$ cat src/rtl/alu_seq_pkg.sv
// alu_seq_pkg: opcode and condition constants, FSM states and flag indices for alu_seq_ctrl
package alu_seq_pkg;
    localparam int MEM_TIMEOUT = 255;
    localparam logic [3:0] OP_ADD = 4'h0, OP_SUB = 4'h1, OP_MUL = 4'h2, OP_OR = 4'h3,
                           OP_AND = 4'h4, OP_XOR = 4'h5, OP_MOVI = 4'h6, OP_MOV = 4'h7,
                           OP_CMP = 4'hB, OP_LDR = 4'hD, OP_STR = 4'hE;
    localparam logic [3:0] CC_EQ = 4'h0, CC_NE = 4'h1, CC_CS = 4'h2, CC_CC = 4'h3,
                           CC_MI = 4'h4, CC_PL = 4'h5, CC_VS = 4'h6, CC_VC = 4'h7,
                           CC_HI = 4'h8, CC_LS = 4'h9, CC_GE = 4'hA, CC_LT = 4'hB,
                           CC_GT = 4'hC, CC_LE = 4'hD, CC_AL = 4'hE, CC_NV = 4'hF;
    localparam int FLAG_N = 3, FLAG_Z = 2, FLAG_C = 1, FLAG_V = 0;
    typedef enum logic [2:0] {IDLE, DECODE, EXEC, MEM, WB} state_t;
    function automatic logic op_legal(input logic [3:0] op);
        return op <= OP_MOV || op == OP_CMP || op == OP_LDR || op == OP_STR;
    endfunction
    function automatic logic op_writes(input logic [3:0] op);
        return op <= OP_MOV || op == OP_LDR;
    endfunction
endpackage

$ cat src/rtl/alu_seq_ctrl_if.sv
// alu_seq_ctrl_if: instruction handshake and data-memory port of the ALU sequencer
interface alu_seq_ctrl_if;
    logic        instr_valid, instr_ready;
    logic [31:0] instr;
    logic        mem_req, mem_we, mem_ready;
    logic [15:0] mem_addr;
    logic [31:0] mem_wdata, mem_rdata;
    modport master (input instr_valid, instr, mem_rdata, mem_ready,
                    output instr_ready, mem_req, mem_we, mem_addr, mem_wdata);
    modport slave  (output instr_valid, instr, mem_rdata, mem_ready,
                    input instr_ready, mem_req, mem_we, mem_addr, mem_wdata);
endinterface

$ cat src/rtl/alu_seq_cond.sv
// alu_seq_cond: evaluates a 4-bit condition code against the NZCV flags
module alu_seq_cond
    import alu_seq_pkg::*;
(
    input  logic [3:0] cond,
    input  logic [3:0] flags,
    output logic       pass
);
    logic n, z, c, v;
    assign n = flags[FLAG_N];
    assign z = flags[FLAG_Z];
    assign c = flags[FLAG_C];
    assign v = flags[FLAG_V];
    always_comb begin
        case (cond)
            CC_EQ:   pass = z;
            CC_NE:   pass = !z;
            CC_CS:   pass = c;
            CC_CC:   pass = !c;
            CC_MI:   pass = n;
            CC_PL:   pass = !n;
            CC_VS:   pass = v;
            CC_VC:   pass = !v;
            CC_HI:   pass = c && !z;
            CC_LS:   pass = !c || z;
            CC_GE:   pass = n == v;
            CC_LT:   pass = n != v;
            CC_GT:   pass = !z && (n == v);
            CC_LE:   pass = z || (n != v);
            CC_AL:   pass = 1'b1;
            default: pass = 1'b0;
        endcase
    end
endmodule

$ cat src/rtl/alu_seq_ctrl.sv
// alu_seq_ctrl: multi-cycle sequencer driving the ALU, register file and data memory.
// Define ALU_SEQ_MEM_TIMEOUT_EN to abandon memory requests after MEM_TIMEOUT wait cycles.
module alu_seq_ctrl
    import alu_seq_pkg::*;
(
    input  logic           clk,
    input  logic           rst_n,
    alu_seq_ctrl_if.master bus,
    output logic [3:0]     rf_ra_addr,
    output logic [3:0]     rf_rb_addr,
    input  logic [31:0]    rf_ra_data,
    input  logic [31:0]    rf_rb_data,
    output logic [31:0]    alu_a,
    output logic [31:0]    alu_b,
    output logic [3:0]     alu_opcode,
    output logic [2:0]     alu_sr_cont,
    output logic [4:0]     alu_sr_bit,
    output logic [15:0]    alu_imm,
    input  logic [31:0]    alu_result,
    input  logic [3:0]     alu_flags,
    output logic           rf_we,
    output logic [3:0]     rf_wa,
    output logic [31:0]    rf_wd,
    output logic [3:0]     flags,
    output logic           busy,
    output logic           illegal,
    output logic           mem_err
);
    state_t      state, next;
    logic [31:0] ir, wb_data;
    logic [3:0]  wb_flags, op, rd;
    logic        pass, tmo;

    assign op = ir[27:24];
    assign rd = ir[19:16];

    alu_seq_cond u_cond (.cond(ir[31:28]), .flags(flags), .pass(pass));

`ifdef ALU_SEQ_MEM_TIMEOUT_EN
    logic [7:0] cnt;
    always_ff @(posedge clk or negedge rst_n)
        if (!rst_n) cnt <= '0;
        else        cnt <= (state == MEM) ? cnt + 8'd1 : '0;
    assign tmo = (state == MEM) && (cnt == 8'(MEM_TIMEOUT));
`else
    assign tmo = 1'b0;
`endif

    always_comb begin
        next    = state;
        illegal = 1'b0;
        case (state)
            IDLE:    next = bus.instr_valid ? DECODE : IDLE;
            DECODE:  next = EXEC;
            EXEC: begin
                illegal = !op_legal(op);
                next    = (illegal || !pass) ? IDLE : (op == OP_LDR || op == OP_STR) ? MEM : WB;
            end
            MEM:     next = tmo ? IDLE : !bus.mem_ready ? MEM : (op == OP_LDR) ? WB : IDLE;
            WB:      next = IDLE;
            default: next = IDLE;
        endcase
    end

    always_ff @(posedge clk or negedge rst_n) begin
        if (!rst_n) begin
            state    <= IDLE;
            ir       <= '0;
            alu_a    <= '0;
            alu_b    <= '0;
            wb_data  <= '0;
            wb_flags <= '0;
            flags    <= '0;
        end else begin
            state <= next;
            if (state == IDLE && bus.instr_valid) ir <= bus.instr;
            if (state == DECODE) begin
                alu_a <= rf_ra_data;
                alu_b <= rf_rb_data;
            end
            if (state == EXEC) begin
                wb_data  <= (op == OP_MOVI) ? {16'h0, ir[15:0]} : alu_result;
                wb_flags <= alu_flags;
            end
            if (state == MEM && bus.mem_ready) wb_data <= bus.mem_rdata;
            // CMP always updates flags; ALU ops only when S is set
            if (state == WB && (op == OP_CMP || (ir[23] && op <= OP_XOR))) flags <= wb_flags;
        end
    end

    assign bus.instr_ready = state == IDLE;
    assign busy            = state != IDLE;
    assign rf_ra_addr      = (state == DECODE) ? ir[15:12] : '0;
    assign rf_rb_addr      = (state == DECODE) ? ((op == OP_STR) ? rd : ir[11:8]) : '0;
    assign alu_opcode      = (state == EXEC) ? op : '0;
    assign alu_sr_cont     = (state == EXEC) ? ir[22:20] : '0;
    assign alu_sr_bit      = (state == EXEC) ? ir[7:3] : '0;
    assign alu_imm         = (state == EXEC) ? ir[15:0] : '0;
    assign rf_we           = (state == WB) && op_writes(op);
    assign rf_wa           = rf_we ? rd : '0;
    assign rf_wd           = rf_we ? wb_data : '0;
    assign bus.mem_req     = (state == MEM) && !tmo;
    assign bus.mem_we      = bus.mem_req && (op == OP_STR);
    assign bus.mem_addr    = bus.mem_req ? alu_a[15:0] : '0;
    assign bus.mem_wdata   = bus.mem_we ? alu_b : '0;
    assign mem_err         = tmo;
endmodule

$ cat src/flat_wrapper.sv
// flat-port wrapper written by rule: the top's interface ports become plain ports
module alu_seq_ctrl_flat import alu_seq_pkg::*;
  (clk, rst_n, rf_ra_addr, rf_rb_addr, rf_ra_data, rf_rb_data, alu_a, alu_b, alu_opcode, alu_sr_cont, alu_sr_bit, alu_imm, alu_result, alu_flags, rf_we, rf_wa, rf_wd, flags, busy, illegal, mem_err, bus_instr_valid, bus_instr, bus_mem_rdata, bus_mem_ready, bus_instr_ready, bus_mem_req, bus_mem_we, bus_mem_addr, bus_mem_wdata);
  alu_seq_ctrl_if bus_i ();
  input  logic clk;
  input  logic rst_n;
  output logic [3:0] rf_ra_addr;
  output logic [3:0] rf_rb_addr;
  input  logic [31:0] rf_ra_data;
  input  logic [31:0] rf_rb_data;
  output logic [31:0] alu_a;
  output logic [31:0] alu_b;
  output logic [3:0] alu_opcode;
  output logic [2:0] alu_sr_cont;
  output logic [4:0] alu_sr_bit;
  output logic [15:0] alu_imm;
  input  logic [31:0] alu_result;
  input  logic [3:0] alu_flags;
  output logic rf_we;
  output logic [3:0] rf_wa;
  output logic [31:0] rf_wd;
  output logic [3:0] flags;
  output logic busy;
  output logic illegal;
  output logic mem_err;
  input wire logic [$bits(bus_i.instr_valid)-1:0] bus_instr_valid;
  input wire logic [$bits(bus_i.instr)-1:0] bus_instr;
  input wire logic [$bits(bus_i.mem_rdata)-1:0] bus_mem_rdata;
  input wire logic [$bits(bus_i.mem_ready)-1:0] bus_mem_ready;
  output wire logic [$bits(bus_i.instr_ready)-1:0] bus_instr_ready;
  output wire logic [$bits(bus_i.mem_req)-1:0] bus_mem_req;
  output wire logic [$bits(bus_i.mem_we)-1:0] bus_mem_we;
  output wire logic [$bits(bus_i.mem_addr)-1:0] bus_mem_addr;
  output wire logic [$bits(bus_i.mem_wdata)-1:0] bus_mem_wdata;
  assign bus_i.instr_valid = bus_instr_valid;
  assign bus_i.instr = bus_instr;
  assign bus_i.mem_rdata = bus_mem_rdata;
  assign bus_i.mem_ready = bus_mem_ready;
  assign bus_instr_ready = bus_i.instr_ready;
  assign bus_mem_req = bus_i.mem_req;
  assign bus_mem_we = bus_i.mem_we;
  assign bus_mem_addr = bus_i.mem_addr;
  assign bus_mem_wdata = bus_i.mem_wdata;
  alu_seq_ctrl u_core (.clk(clk), .rst_n(rst_n), .bus(bus_i), .rf_ra_addr(rf_ra_addr), .rf_rb_addr(rf_rb_addr), .rf_ra_data(rf_ra_data), .rf_rb_data(rf_rb_data), .alu_a(alu_a), .alu_b(alu_b), .alu_opcode(alu_opcode), .alu_sr_cont(alu_sr_cont), .alu_sr_bit(alu_sr_bit), .alu_imm(alu_imm), .alu_result(alu_result), .alu_flags(alu_flags), .rf_we(rf_we), .rf_wa(rf_wa), .rf_wd(rf_wd), .flags(flags), .busy(busy), .illegal(illegal), .mem_err(mem_err));
endmodule
$ cat config.mk
export PLATFORM = asap7
export DESIGN_NAME = alu_seq_ctrl_flat
export DESIGN_NICKNAME = d
export VERILOG_FILES = /design/src/rtl/alu_seq_pkg.sv /design/src/rtl/alu_seq_ctrl_if.sv /design/src/rtl/alu_seq_cond.sv /design/src/rtl/alu_seq_ctrl.sv /design/src/flat_wrapper.sv
export SDC_FILE = /design/constraint.sdc
export NUM_CORES = 1
export LEC_CHECK = 0
export BUFFER_PORTS_ARGS = -buffer_cell BUFx4_ASAP7_75t_R
export CAP_MARGIN = 0
export CELL_PAD_IN_SITES_DETAIL_PLACEMENT = 1
export CELL_PAD_IN_SITES_GLOBAL_PLACEMENT = 1
export CORE_MARGIN = 1
export CORE_UTILIZATION = 34
export CORNER = WC
export CTS_CLUSTER_DIAMETER = 20
export DETAILED_ROUTE_END_ITERATION = 12
export PLACE_DENSITY_LB_ADDON = 0.3
export SLEW_MARGIN = 0
export SYNTH_ARGS = -nofsm -noshare
export SYNTH_HDL_FRONTEND = slang
export SYNTH_SLANG_ARGS = --single-unit
$ cat constraint.sdc
# times in ps, capacitances in fF
create_clock -name clk -period 420 [get_ports clk]
set_input_delay 42 -clock clk [delete_from_list [all_inputs] [get_ports clk]]
set_output_delay 42 -clock clk [all_outputs]
set_load 0.5 [all_outputs]
# After elaboration in Yosys (flattened, before gate mapping)

Index checks and enable logic that the tools add are counted.

Add/subtract/negate cells: 0
Multiply operators: 0
Divide/modulo/power cells: 0
$lt $le $gt $ge: 2
Equality and inequality tests: 24
Shifts and indexed selects: 0
Muxes and demuxes: 22
Bitwise gates (word level): 0
Reductions and logical operators: 27

Operators with widths:

| operator                                                                         | count |
|---|---|
| 32-bit two-way mux                                                               | 5 |
| 4-bit == test, second input constant                                             | 10 |
| 16-bit two-way mux                                                               | 2 |
| 4-bit by 3-bit == test with 1-bit output, second input constant                  | 5 |
| 4-bit two-way mux                                                                | 5 |
| 3-bit two-way mux                                                                | 5 |
| 1-bit case mux with 15 select lines                                              | 1 |
| 3-bit case mux with 4 select lines                                               | 1 |
| 1-bit logical OR                                                                 | 9 |
| 4-bit by 2-bit == test with 1-bit output, second input constant                  | 2 |
| 4-bit by 3-bit less-or-equal comparator with 1-bit output, second input constant | 2 |
| 1-bit logical AND                                                                | 8 |
| 3-bit by 2-bit == test with 1-bit output, second input constant                  | 2 |
| 1-bit zero test                                                                  | 6 |
| 5-bit two-way mux                                                                | 1 |
| 4-bit by 1-bit == test with 1-bit output, second input constant                  | 1 |
| 4-bit zero test                                                                  | 1 |
| 3-bit by 1-bit == test with 1-bit output, second input constant                  | 1 |
| 3-bit == test, second input constant                                             | 1 |
| 3-bit zero test                                                                  | 1 |
| 3-bit nonzero test                                                               | 1 |
| 1-bit two-way mux                                                                | 2 |
| 2-bit nonzero test                                                               | 1 |
| 1-bit == test                                                                    | 1 |
| 1-bit != test                                                                    | 1 |

Register bits after elaboration: 139
Latch bits: 0
RAM bits: 0
Bits in read-only memories: 0
Input bits: 168
Word-level logic and storage cells: 82
Memories: 0

# Depth between registers and ports, before layout

Depth in word-level cells: 8
Gate-level depth with buffers: 9
Mapped depth without buffers: 7

# Hierarchy

A second synthesis with hierarchy kept.

Cell total of the unflattened synthesis: 839
Area total of the unflattened synthesis: 117.413 um^2

Modules (own cells, without submodules):

| module       | times used | cells each | area each (um^2) | seq. area each (um^2) |
|---|---|---|---|---|
| alu_seq_ctrl | 1          | 810        | 114.468          | 52.692 |
| alu_seq_cond | 1          | 29         | 2.945            | 0.000 |

# Worst setup path before layout

Ideal clock, no wire load.

Kind: reg2reg
From: reg u_core.ir[26]
To: reg u_core.wb_data[0]
Setup time: 33.4 ps
Arrival: 385.9 ps
Data required time: 386.6 ps
Setup slack: 0.6 ps
Stages on the path, launching flop included: 9
Clock period less this slack: 419.4 ps
Path through: DFFASRHQNx1 > BUFx6f > OR2x2 > OR3x1 > BUFx6f > BUFx6f > OA211x2 > AO221x1 > INVx2

Longest elaborated chain between the ends: 4

RTL lines:

| element                                  | line               | text |
|---|---|---|
| start: declaration                       | alu_seq_ctrl.sv:30 | `logic [31:0] ir, wb_data;` |
| start signal: assignment                 | alu_seq_ctrl.sv:76 | `if (state == IDLE && bus.instr_valid) ir <= bus.instr;` |
| 4-bit by 3-bit == test with 1-bit output | alu_seq_ctrl.sv:82 | `wb_data <= (op == OP_MOVI) ? {16'h0, ir[15:0]} : alu_result;` |
| 32-bit two-way mux                       | alu_seq_ctrl.sv:82 |  |
| 32-bit two-way mux                       | alu_seq_ctrl.sv:81 | `if (state == EXEC) begin` |
| 32-bit two-way mux                       | alu_seq_ctrl.sv:85 | `if (state == MEM && bus.mem_ready) wb_data <= bus.mem_rdata;` |
| end signal: assignment                   | alu_seq_ctrl.sv:82 |  |
| end signal: assignment                   | alu_seq_ctrl.sv:85 |  |
| end: declaration                         | alu_seq_ctrl.sv:30 |  |

Every way passes these cells. The select of a mux whose other input is x is not followed.
A chain may end at the register's enable or synchronous reset.

# Worst setup path after layout

From: reg u_core.state[2]
To: out rf_wd[8]

Longest elaborated chain between the ends: 3

RTL lines:

| element                  | line                | text |
|---|---|---|
| start: declaration       | alu_seq_ctrl.sv:29  | `state_t state, next;` |
| start signal: assignment | alu_seq_ctrl.sv:75  | `state <= next;` |
| 3-bit == test            | alu_seq_ctrl.sv:99  | `assign rf_we = (state == WB) && op_writes(op);` |
| 1-bit logical AND        | alu_seq_ctrl.sv:99  |  |
| 32-bit two-way mux       | alu_seq_ctrl.sv:101 | `assign rf_wd = rf_we ? wb_data : '0;` |
| end: declaration         | flat_wrapper.sv:21  | `output logic [31:0] rf_wd;` |

Every way passes these cells.

==> results.sh <==
export IMPL_run_status="complete, but fails checks"
export IMPL_failed_checks="negative setup slack"
export IMPL_detail_route_iter0_violations=204
export IMPL_antenna_violating_nets_post_route=0
export IMPL_holdCritPathClass="in -> reg"
export IMPL_r2r_cells=10
export IMPL_critical_path_peak_fanout=6
export IMPL_worstPathCellList="INVx1 > BUFx3 > AND3x2 > OAI21x1 > BUFx6f > BUFx12f > NOR2x1 > BUFx4f"
export IMPL_placement_rows=65
export IMPL_io_buffer_count=361
export IMPL_design_die_area_um2=393.0
export IMPL_total_leakage_power_nw=2897
export IMPL_global_route_usage_total_pct=12.23
export IMPL_syn2layout_area_growth_pct=76.74
export IMPL_finClkSkew_ps=8.695
export IMPL_floorplan_die_height_um=19.82
export IMPL_routed_wire_length_per_instance_um=2.473
export IMPL_design_final_nets=1702
export IMPL_syn_inst=799
export IMPL_die_x_um=19.82
export IMPL_ctsLongestPathBuffers=2
export IMPL_ys_ff_latch=139
export IMPL_layout_commonest_cell="BUFx4_ASAP7_75t_R"
export IMPL_totalNegativeSetupSlack_ps=-12088
export IMPL_tritoncts_num_sinks=139
export IMPL_critical_path_slowest_cell="DFFASRHQNx1_ASAP7_75t_R"
export IMPL_cts_inserted_buffers=17
export IMPL_grt_start_max_net_pins=63
export IMPL_maxClockFrequency_ghz=1.925
export IMPL_n_antenna_cell=0
export IMPL_tritoncts_clock_tree="done"
export IMPL_pre_cts_ws_ps=6.197
export IMPL_clock_transition_at_the_registers_of_the_reported_paths_ps=22
export IMPL_grt_remaining_overflow=0
export IMPL_routed_via_count=10690
export IMPL_finalCriticalPeriod_ps=519.5
export IMPL_whs_path_depth=4
export IMPL_grt_pass1_vias=10510
export IMPL_timing_max_transition_violations_final=0
export IMPL_cp_startpoint_kind="flip-flop"
export IMPL_final_setup_viol_count=160
export IMPL_fp_coreArea_um2=311.8
export IMPL_max_stage_delay_ps=95
export IMPL_drt_drc=0
export IMPL_starting_density_of_the_core_pct=34.65
export IMPL_via_to_cell_ratio=6.384
export IMPL_cap_violations=0
export IMPL_htree_levels=4
export IMPL_final_gp_congestion=0.5831
export IMPL_io_pins=363
export IMPL_synthDistinctLibCells=26
export IMPL_grt_first_pass_wirelength_um=5897
export IMPL_setup_ws_ps=-99.47
export IMPL_routed_wl_um=4143
export IMPL_clock_latency_ps=126
export IMPL_syn_area_um2=108.0
export IMPL_layout_drive_gt1_share_pct=59.03
export IMPL_cp_data_required_time_ps=378
export IMPL_buf_inv_stages_crit_path=5
export IMPL_slew_headroom_pct=33.37
export IMPL_synth_warnings=1
export IMPL_detailedRoute_firstPassIterationCount=5
export IMPL_detailedPlacementHpwl_um=2606
export IMPL_layout_cells_most_common_list="263 x BUFx4_ASAP7_75t_R, 214 x BUFx2_ASAP7_75t_R, 139 x DFFASRHQNx1_ASAP7_75t_R, 139 x TIEHIx1_ASAP7_75t_R, 115 x INVx1_ASAP7_75t_R"
export IMPL_tightestPinTransition_ps=213.2
export IMPL_report_power_total_w=0.002101
export IMPL_min_period_over_period_pct=123.7
export IMPL_power_density_nw_per_um2=11000
export IMPL_cts_root_buffer="BUFx4_ASAP7_75t_R"
export IMPL_syn_area_per_cell_um2=0.1352
export IMPL_max_vdd_ir_drop_v=0.003269
export IMPL_critPathKind="reg -> out"
export IMPL_grt_setup_unrepaired="yes"
export IMPL_critPathTopFamily="buffers and inverters"
export IMPL_critical_path_depth=8
export IMPL_worst_endpoint_arrival_ps=477
export IMPL_ys_seq_area_share_pct=48.78
export IMPL_endpoint_kind="output pin"
export IMPL_final_hold_violation_count=0
export IMPL_utilization_pct=61.23
==> metal layers <==
metal	GRT usage [%]	vias up	wire length, um
M3	26.50	811	2116
M7	0	-	0
M5	3.787	0	218
M6	0	0	0
M2	24.19	5829	1320
M4	5.012	206	488
M1	-	3847	-
==> kinds of logic after synthesis <==
family,after synthesis,synth area share [%]
AND/OR/NAND/NOR,267,21.69
flip-flops,139,48.78
other,2,0.08098
AO/OA/AOI/OAI,189,18.29
XOR/XNOR,4,0.5939
buffers and inverters,198,10.57
==> layout make-up <==
cell class	instances	area (um2)
fillers	2300	120.9
repair buffers	641	67.37
flip-flops and latches	139	52.69
multi-input cells	460	49.62
inverters	135	6.255
tie cells	140	6.124
clock buffers	26	4.753
well taps	130	3.791
clock inverters	4	0.3208
==> power breakdown <==
group,internal (W),total [W],switching [W]
Sequential,0.000533,0.000674,0.000141
Clock,0.000183,0.000303,0.000119
Combinational,0.000640,0.00112,0.000482
==> repair_timing <==
item                                   in CTS  in global routing
gates cloned                               12                  5
setup buffers                              22                 11
endpoints found under the hold margin     194                  0
setup endpoints to repair                 133                179
hold buffers                              186                  0
pin swaps                                   9                  9
==> metrics by stage <==
stage	instance area (um2)	cells	hold WS, ps
finish	190.9	1675	9.623
detailed placement	154.4	1414	64.44
CTS	186.6	1663	1.766
global placement	154.4	1414	65.67
global route	190.9	1675	0.7836
floorplan	114.1	937	13.75
==> sequential cells by signal (all words and copies together) (netlist names) <==
| name | count |
|---|---|
| u_core.flags | 4 |
| u_core.alu_b | 32 |
| u_core.alu_a | 32 |
| u_core.wb_flags | 4 |
| u_core.ir | 32 |
| u_core.state | 3 |
| u_core.wb_data | 32 |
==> tightest hold or removal path: stages <==
cell,delay [ps]
BUFx4_ASAP7_75t_R,38
NAND2x2_ASAP7_75t_R,17
OR2x2_ASAP7_75t_R,34
OA21x2_ASAP7_75t_R,24
==> final timing paths <==
kind,startpoint,to,slack (ps)
max,u_core.state[2],rf_wd[8],-99
min reg2reg,u_core.flags[0],u_core.flags[0],92
min,bus_instr_valid,u_core.ir[30],10
max reg2reg,u_core.state[2],u_core.wb_data[1],-56
min in group asynchronous,rst_n,u_core.ir[15],15
max in group asynchronous,rst_n,u_core.alu_b[23],306
==> cell usage after synthesis <==
library cell	instances	share of area, %
AND3x1_ASAP7_75t_R	17	1.4
AO32x1_ASAP7_75t_R	2	0.22
AO21x1_ASAP7_75t_R	103	8.3
XOR2x2_ASAP7_75t_R	2	0.30
AOI21x1_ASAP7_75t_R	3	0.32
AND2x2_ASAP7_75t_R	85	6.9
OR3x1_ASAP7_75t_R	9	0.73
DFFASRHQNx1_ASAP7_75t_R	139	49
BUFx4f_ASAP7_75t_R	2	0.22
AOI211x1_ASAP7_75t_R	1	0.16
XNOR2x2_ASAP7_75t_R	2	0.30
BUFx3_ASAP7_75t_R	5	0.40
OAI21x1_ASAP7_75t_R	2	0.22
NAND3x1_ASAP7_75t_R	1	0.15
BUFx2_ASAP7_75t_R	49	3.3
AO221x1_ASAP7_75t_R	33	4.5
NAND2x1_ASAP7_75t_R	28	2.3
OR2x2_ASAP7_75t_R	6	0.49
OA211x2_ASAP7_75t_R	24	2.6
INVx2_ASAP7_75t_R	17	0.92
OA21x2_ASAP7_75t_R	21	2.0
TIELOx1_ASAP7_75t_R	1	0.040
BUFx6f_ASAP7_75t_R	7	0.94
NOR2x1_ASAP7_75t_R	121	9.8
INVx1_ASAP7_75t_R	118	4.8
TIEHIx1_ASAP7_75t_R	1	0.040
No activity file was read; power rests on OpenSTA's default activity.
